==> config.mk <==
export PLATFORM = ihp-sg13g2
export DESIGN_NAME = expand_a_ctrl
export DESIGN_NICKNAME = d
export VERILOG_FILES = /design/src/rtl/dilithium_pkg.sv /design/src/rtl/expand_a_addr_gen.sv /design/src/rtl/expand_a_ctrl.sv
export SDC_FILE = /design/constraint.sdc
export NUM_CORES = 1
export LEC_CHECK = 0
export BUFFER_PORTS_ARGS = -buffer_cell sg13g2_buf_2
export CORE_MARGIN = 24
export CORE_UTILIZATION = 51
export CTS_CLUSTER_DIAMETER = 150
export DETAILED_ROUTE_END_ITERATION = 8
export PLACE_DENSITY = 0.83
export SYNTH_ARGS = -nofsm -noshare
export SYNTH_HDL_FRONTEND = slang
export SYNTH_SLANG_ARGS = --single-unit
==> constraint.sdc <==
create_clock -name clk -period 1.6 [get_ports clk]
set_input_delay 0.32 -clock clk [delete_from_list [all_inputs] [get_ports clk]]
set_output_delay 0.32 -clock clk [all_outputs]
set_load 0.005 [all_outputs]
==> src/rtl/dilithium_pkg.sv <==
// Shared Dilithium constants and the ExpandA controller state encoding.
package dilithium_pkg;

  localparam int DILITHIUM_N        = 256;
  localparam int DILITHIUM_SAMPLE_W = 23;
  localparam int DILITHIUM_BUS_W    = 4;

  // Matrix A dimensions per security level
  localparam int DILITHIUM2_K = 4;
  localparam int DILITHIUM2_L = 4;
  localparam int DILITHIUM3_K = 6;
  localparam int DILITHIUM3_L = 5;
  localparam int DILITHIUM5_K = 8;
  localparam int DILITHIUM5_L = 7;

  typedef enum logic [2:0] {
    ST_IDLE  = 3'd0,
    ST_SEED  = 3'd1,
    ST_RUN   = 3'd2,
    ST_FLUSH = 3'd3,
    ST_NEXT  = 3'd4,
    ST_DONE  = 3'd5
  } state_t;

endpackage

==> src/rtl/expand_a_addr_gen.sv <==
// Row/column/beat counters for ExpandA and the linear beat address they imply.
module expand_a_addr_gen
  import dilithium_pkg::*;
#(
  parameter int K      = 6,
  parameter int L      = 5,
  parameter int BUS_W  = DILITHIUM_BUS_W,
  parameter int ADDR_W = 12
) (
  input  logic              clk,
  input  logic              rst,
  input  logic              clr_all,
  input  logic              beat_clr,
  input  logic              beat_inc,
  input  logic              poly_next,
  output logic [2:0]        idx_i,
  output logic [2:0]        idx_j,
  output logic              last_beat,
  output logic              last_poly,
  output logic [ADDR_W-1:0] addr
);

  localparam int BEATS  = DILITHIUM_N / BUS_W;
  localparam int BEAT_W = (BEATS > 1) ? $clog2(BEATS) : 1;

  logic [BEAT_W-1:0] beat;

  always_ff @(posedge clk) begin
    if (rst || clr_all) begin
      idx_i <= 3'd0;
      idx_j <= 3'd0;
      beat  <= '0;
    end else begin
      if (beat_clr)
        beat <= '0;
      else if (beat_inc)
        beat <= beat + BEAT_W'(1);
      // After the final polynomial both indices fold back to zero
      if (poly_next) begin
        if (idx_j == 3'(L - 1)) begin
          idx_j <= 3'd0;
          idx_i <= (idx_i == 3'(K - 1)) ? 3'd0 : idx_i + 3'd1;
        end else begin
          idx_j <= idx_j + 3'd1;
        end
      end
    end
  end

  assign last_beat = (beat == BEAT_W'(BEATS - 1));
  assign last_poly = (idx_i == 3'(K - 1)) && (idx_j == 3'(L - 1));
  assign addr      = ADDR_W'((int'(idx_i) * L + int'(idx_j)) * BEATS + int'(beat));

endmodule

==> src/rtl/expand_a_ctrl.sv <==
// ExpandA controller: seeds the XOF per polynomial and streams sampler beats to memory.
// Optional busy-cycle counter on port cyc_cnt when EXPANDA_PERF_CNT_EN is defined.
module expand_a_ctrl
  import dilithium_pkg::*;
#(
  parameter int K        = 6,
  parameter int L        = 5,
  parameter int SAMPLE_W = DILITHIUM_SAMPLE_W,
  parameter int BUS_W    = DILITHIUM_BUS_W,
  parameter int ADDR_W   = 12
) (
  input  logic                      clk,
  input  logic                      rst,
  input  logic                      start,
  output logic                      busy,
  output logic                      done,
  output logic                      xof_start,
  output logic [15:0]               xof_nonce,
  input  logic                      xof_ack,
  output logic                      xof_abort,
  output logic                      smp_flush,
  input  logic                      smp_valid,
  output logic                      smp_ready,
  input  logic [SAMPLE_W*BUS_W-1:0] smp_data,
  output logic                      mem_we,
  output logic [ADDR_W-1:0]         mem_addr,
  output logic [SAMPLE_W*BUS_W-1:0] mem_wdata,
  input  logic                      mem_stall,
`ifdef EXPANDA_PERF_CNT_EN
  output logic [31:0]               cyc_cnt,
`endif
  output state_t                    dbg_state
);

  state_t            state, state_nxt;
  logic              accept, last_beat, last_poly, rst_mid;
  logic [2:0]        idx_i, idx_j;
  logic [ADDR_W-1:0] beat_addr;

  always_ff @(posedge clk) begin
    if (rst) state <= ST_IDLE;
    else     state <= state_nxt;
  end

  always_comb begin
    state_nxt = state;
    case (state)
      ST_IDLE:  if (start) state_nxt = ST_SEED;
      ST_SEED:  if (xof_ack) state_nxt = ST_RUN;
      ST_RUN:   if (accept && last_beat) state_nxt = ST_FLUSH;
      ST_FLUSH: state_nxt = ST_NEXT;
      ST_NEXT:  state_nxt = last_poly ? ST_DONE : ST_SEED;
      ST_DONE:  state_nxt = ST_IDLE;
      default:  state_nxt = ST_IDLE;
    endcase
  end

  // Sampler handshake: a beat transfers on a rising edge where smp_valid and
  // smp_ready are both high; ready is only offered in RUN while memory can take a write.
  assign smp_ready = (state == ST_RUN) && !mem_stall;
  assign accept    = smp_valid && smp_ready;

  assign busy      = (state inside {ST_SEED, ST_RUN, ST_FLUSH, ST_NEXT});
  assign done      = (state == ST_DONE);
  assign xof_start = (state == ST_SEED);
  assign xof_nonce = {5'd0, idx_i, 5'd0, idx_j};
  assign dbg_state = state;

  // A reset that interrupts a run leaves sampler/XOF state behind; clean it up
  // on the first cycle out of reset.
  always_ff @(posedge clk) begin
    if (rst) rst_mid <= rst_mid || (state != ST_IDLE);
    else     rst_mid <= 1'b0;
  end

  assign xof_abort = (state == ST_FLUSH) || (rst_mid && !rst);
  assign smp_flush = xof_abort;

  // Write stage: a pending write is held while memory stalls.
  always_ff @(posedge clk) begin
    if (rst) begin
      mem_we    <= 1'b0;
      mem_addr  <= '0;
      mem_wdata <= '0;
    end else if (accept) begin
      mem_we    <= 1'b1;
      mem_addr  <= beat_addr;
      mem_wdata <= smp_data;
    end else if (!mem_stall) begin
      mem_we    <= 1'b0;
    end
  end

  expand_a_addr_gen #(
    .K      (K),
    .L      (L),
    .BUS_W  (BUS_W),
    .ADDR_W (ADDR_W)
  ) u_addr_gen (
    .clk       (clk),
    .rst       (rst),
    .clr_all   ((state == ST_IDLE) && start),
    .beat_clr  ((state == ST_SEED) && xof_ack),
    .beat_inc  (accept),
    .poly_next (state == ST_NEXT),
    .idx_i     (idx_i),
    .idx_j     (idx_j),
    .last_beat (last_beat),
    .last_poly (last_poly),
    .addr      (beat_addr)
  );

`ifdef EXPANDA_PERF_CNT_EN
  always_ff @(posedge clk) begin
    if (rst)
      cyc_cnt <= '0;
    else if ((state == ST_IDLE) && start)
      cyc_cnt <= '0;
    else if (busy && (cyc_cnt != 32'hFFFF_FFFF))
      cyc_cnt <= cyc_cnt + 32'd1;
  end
`endif

endmodule

Yosys cells after proc, flatten, opt, wreduce, memory -nomap -nowiden --
Index checks and enable logic that the tools add are counted.
Cells by class: add/subtract/negate cells 5, multipliers 1, equality and inequality tests 12, muxes and demuxes 9, reduce and logical (&&, ||, !) cells 18
Operators with widths (count):
- 3-bit two-way mux | 6
- 3-bit one-hot mux with 5 select lines | 1
- 12-bit by 7-bit adder with 12-bit output | 1
- 3-bit == test (second input constant) | 4
- 1-bit logical AND | 7
- 3-bit by 1-bit adder with 3-bit output (second input constant) | 2
- 6-bit by 1-bit adder with 6-bit output (second input constant) | 1
- 6-bit by 4-bit adder with 6-bit output | 1
- 3-bit by 2-bit == test with 1-bit output (second input constant) | 2
- 6-bit == test (second input constant) | 1
- 3-bit by 3-bit multiplier with 6-bit output (second input constant) | 1
- 2-bit by 1-bit inequality test with 1-bit output (second input constant) | 2
- 2-bit inequality test (second input constant) | 2
- 4-bit nonzero test | 1
- 3-bit by 1-bit == test with 1-bit output (second input constant) | 1
- 3-bit logical NOT | 1
- 1-bit logical OR | 3
- 3-bit AND reduction | 1
- 3-bit nonzero test | 1
- 1-bit logical NOT | 2
- 1-bit two-way mux | 2
- 2-bit AND reduction | 1
- 2-bit OR reduction | 1
Storage, ports and cells: register bits after elaboration 121, bits of input ports 98, output and inout port bits 130, word-level logic and storage cells 53

Depth between registers and ports, before layout --
depth in word-level cells 6, depth in mapped cells 8, gate-level depth less buffers 5

By module --
A second synthesis with hierarchy kept.
Unflattened totals: cell total of the unflattened synthesis 608, area total of the unflattened synthesis 11637.5 µm²
By module, submodules not included:
- expand_a_ctrl | times used 1, cells each 504, area an instance 10147.9 µm², sequential area each 5339.8 µm²
- expand_a_addr_gen | times used 1, cells each 104, area an instance 1489.6 µm², sequential area each 587.9 µm²

Least setup slack after synthesis --
No wires, ideal clock.
path kind input-to-output, start point in rst, end point out xof_abort, data arrival time 829 ps, data required time 1280 ps, path slack 451 ps, stages on the path 5, path buffers 3, cells stage by stage buf_1 > buf_1 > nor2b_1 > a21o_1 > buf_1
On the way: word-level cells in the longest chain between the ends 3
RTL lines:
- start, declared | RTL line expand_a_ctrl.sv:13 | input logic rst,
- 1-bit logical NOT | RTL line expand_a_ctrl.sv:76 | assign xof_abort = (state == ST_FLUSH) || (rst_mid && !rst);
- 1-bit logical AND | RTL line expand_a_ctrl.sv:76
- 1-bit logical OR | RTL line expand_a_ctrl.sv:76
- end, declared | RTL line expand_a_ctrl.sv:20 | output logic xof_abort,
Every way passes these cells.

Worst setup path after layout --
start point reg state[2], in the netlist dbg_state[2], end point out xof_start
On the way: word-level cells in the longest chain between the ends 1
RTL lines:
- start, declared | RTL line expand_a_ctrl.sv:35 | state_t state, state_nxt;
- start signal, assigned | RTL line expand_a_ctrl.sv:42 | else state <= state_nxt;
- 3-bit by 1-bit == test with 1-bit output | RTL line expand_a_ctrl.sv:65 | assign xof_start = (state == ST_SEED);
- end, declared | RTL line expand_a_ctrl.sv:17 | output logic xof_start,
Every way passes these cells.

==> results.sh <==
export IMPL_clkTransAtPathRegs_ns=0.02
export IMPL_drv_fanout=1
export IMPL_rsz0062_at_grt="false"
export IMPL_drv_cap=0
export IMPL_avgSynthCellArea_um2=16.8
export IMPL_numPortBuffers=217
export IMPL_die_h_um=189
export IMPL_critPathKind="flop to primary output"
export IMPL_die_w_um=189
export IMPL_postRouteAntennaNets=0
export IMPL_endpoint_kind="primary output"
export IMPL_fin_ws_ns=0.160
export IMPL_initial_core_util_pct=53.0
export IMPL_dr_wl_metal3_um=12400
export IMPL_tns_ns=0
export IMPL_cp_max_fo=8
export IMPL_worstSetupPathDepth=4
export IMPL_dp_hpwl_um=20700
export IMPL_nets=1124
export IMPL_finalCriticalPeriod_ns=1.44
export IMPL_wl_um=27400
export IMPL_crit_buf_inv=2
export IMPL_wl_metal4_um=601
export IMPL_hold_viol=0
export IMPL_cp_required_ns=1.28
export IMPL_numCtsBuffers=49
export IMPL_clk_path_buf_depth=3
export IMPL_dieArea_um2=35800
export IMPL_cts_root_buf="buf_8"
export IMPL_ios=228
export IMPL_numClockSinks=121
export IMPL_synth_warnings=1
export IMPL_fin_worst_skew_ns=0.00510
export IMPL_clock_latency_ns=0.36
export IMPL_critical_path_arrival_ns=1.12
export IMPL_cellLeakagePower_nw=389
export IMPL_drive_above_1_share_pct=27.4
export IMPL_ys_types=35
export IMPL_min_period_over_period_pct=90.0
export IMPL_gr_usage_all_layers_pct=10.1
export IMPL_drt_iter0_markers=236
export IMPL_fin_hold_ws_ns=0.129
export IMPL_cpLargestDelayFamily="simple AND/OR/NAND/NOR gates"
export IMPL_hold_depth=3
export IMPL_htreeDepth=5
export IMPL_wl_per_cell_um=26.6
export IMPL_setup_violations=0
export IMPL_postSynthCellCount=607
export IMPL_firstDrtPassIters=5
export IMPL_grt_pass1_wl_um=41000
export IMPL_avgViaCountPerCell=5.12
export IMPL_ys_seq_elements=121
export IMPL_dpl_worst_slack_ns=0.0823
export IMPL_diodes=0
export IMPL_p_per_area_nw_per_um2=602
export IMPL_drt_metal2_wl_um=14500
export IMPL_violations="fanout limit"
export IMPL_reg2regPathDepth=9
export IMPL_ys_seq_area_share_pct=58.3
export IMPL_grt_max_degree=17
export IMPL_grt_pass1_vias=5574
export IMPL_cpPeakStageDelay_ns=0.20
export IMPL_slew_headroom_pct=91.6
export IMPL_vdd_drop_max_mv=6.22
export IMPL_path_cells="buf_1 -> nor2_2 -> and2_1 -> buf_2"
export IMPL_min_path_type="primary input to flop"
export IMPL_taps=0
export IMPL_gp_congestion=0.619
export IMPL_crit_slowest_cell="dfrbpq_1"
export IMPL_rows=36
export IMPL_tightest_slew_ns=0.210
export IMPL_fmax_ghz=0.694
export IMPL_cts_setup_buffers=0
export IMPL_final_max_slew_viol_count=0
export IMPL_remaining_drc_errors=0
export IMPL_overflow=0
export IMPL_coreArea_um2=19200
export IMPL_syn_area_um2=10200
export IMPL_synth_ff_type="dfrbpq_1"
export IMPL_cts_tree="done"
export IMPL_holdBufCountCts=0
export IMPL_areaGrowthSynthToFinish_pct=43.9
export IMPL_startpoint_type="flop"
export IMPL_antenna_found_initial=0
export IMPL_dr_total_vias=5279
export IMPL_outcome="finished, violations left"
-- stage by stage --
stage               instance area [um^2]  total power [mW]  instances  util [%]
floorplan                          11100              4.47        736         -
global placement                   13100              4.64        973      68.1
detailed placement                 13100              4.65        975      68.2
CTS                                14600              8.82       1031      76.2
global route                       14600              9.03       1031      76.2
finish                             14600              8.81       1031      76.2
-- worst min-delay path: stages --
cell and delay (ns):
buf_2 0.06, nand2_1 0.03, a21oi_1 0.05
-- repair_timing --
item                                   CTS  global route
endpoints found under the hold margin    0             0
gates resized for setup                  0             1
setup endpoints to repair                0             1
-- cell families (layout without fill, tap and decap cells) --
family,Yosys count,in the layout,synth area share (%)
other,2,131,0.143
XOR/XNOR,14,14,2.00
AND/OR/NAND/NOR,272,272,20.9
multiplexers,1,1,0.178
AO/OA/AOI/OAI,132,132,12.0
buffers and inverters,65,360,6.56
flip-flops,121,121,58.3
-- power breakdown --
| group | internal (mW) | switching [mW] |
|---|---|---|
| sequential | 4.19 | 0.0319 |
| combinational | 0.180 | 0.241 |
| clock | 2.97 | 1.20 |
| total | 7.34 | 1.47 |
-- flip-flops by register name, indices dropped and copies added, names as in the netlist --
register	cells
mem_addr	12
u_addr_gen.idx_j	3
mem_wdata	92
mem_we	1
u_addr_gen.beat	6
dbg_state	3
u_addr_gen.idx_i	3
rst_mid	1
-- layout by cell type, fill, tap and decap left out, types with 7 or more instances in the layout --
master	synthesis	final
a21oi_1	115	115
and2_1	8	8
buf_1	31	70
buf_16	1	16
buf_2	15	222
buf_8	8	36
dfrbpq_1	121	121
inv_1	8	15
nand2_1	205	205
nand3_1	7	7
nor2_1	20	19
nor3_1	9	9
o21ai_1	12	12
tiehi	1	121
tielo	1	10
xnor2_1	8	8
-- layout make-up --
class                   instances  area (um^2)
clock buffers                  49         1500
clock inverters                 7         38.1
fillers                       841         4570
inverters                       8         43.5
multi-input cells             419         3570
flip-flops and latches        121         5930
tie cells                     131          951
repair buffers                296         2610
-- layer usage --
layer,GRT usage (%),part of all wire (%),vias up
Metal4,0.160,2.2,5
Metal2,25.0,53,2394
Metal5,0,0.069,-
Metal3,16.1,45,102
Metal1,-,-,2778
-- Yosys cell counts, types with 2 or more instances --
master / n / share of area, %
nor2_1: 20 / 1.4
nor2_2: 2 / 0.21
or2_1: 4 / 0.36
o21ai_1: 12 / 1.1
a21oi_1: 115 / 10
nand2_1: 205 / 15
a21o_1: 3 / 0.37
xor2_1: 6 / 0.86
nor3_1: 9 / 0.80
buf_8: 8 / 1.9
buf_2: 15 / 1.3
and2_1: 8 / 0.71
nand3_1: 7 / 0.62
nor2b_1: 5 / 0.45
dfrbpq_1: 121 / 58
inv_1: 8 / 0.43
nor4_2: 2 / 0.43
buf_1: 31 / 2.2
nor4_1: 2 / 0.21
xnor2_1: 8 / 1.1
buf_4: 2 / 0.29
-- final timing paths --
kind | from | to | slack, ns
setup / recovery | dbg_state[2] | xof_start | 0.16
hold / removal | smp_data[81] | mem_wdata[81] | 0.13
setup reg to reg | dbg_state[1] | mem_wdata[50] | 0.18
hold reg to reg | mem_wdata[40] | mem_wdata[40] | 0.29
Power figures use the tool's default switching activity.
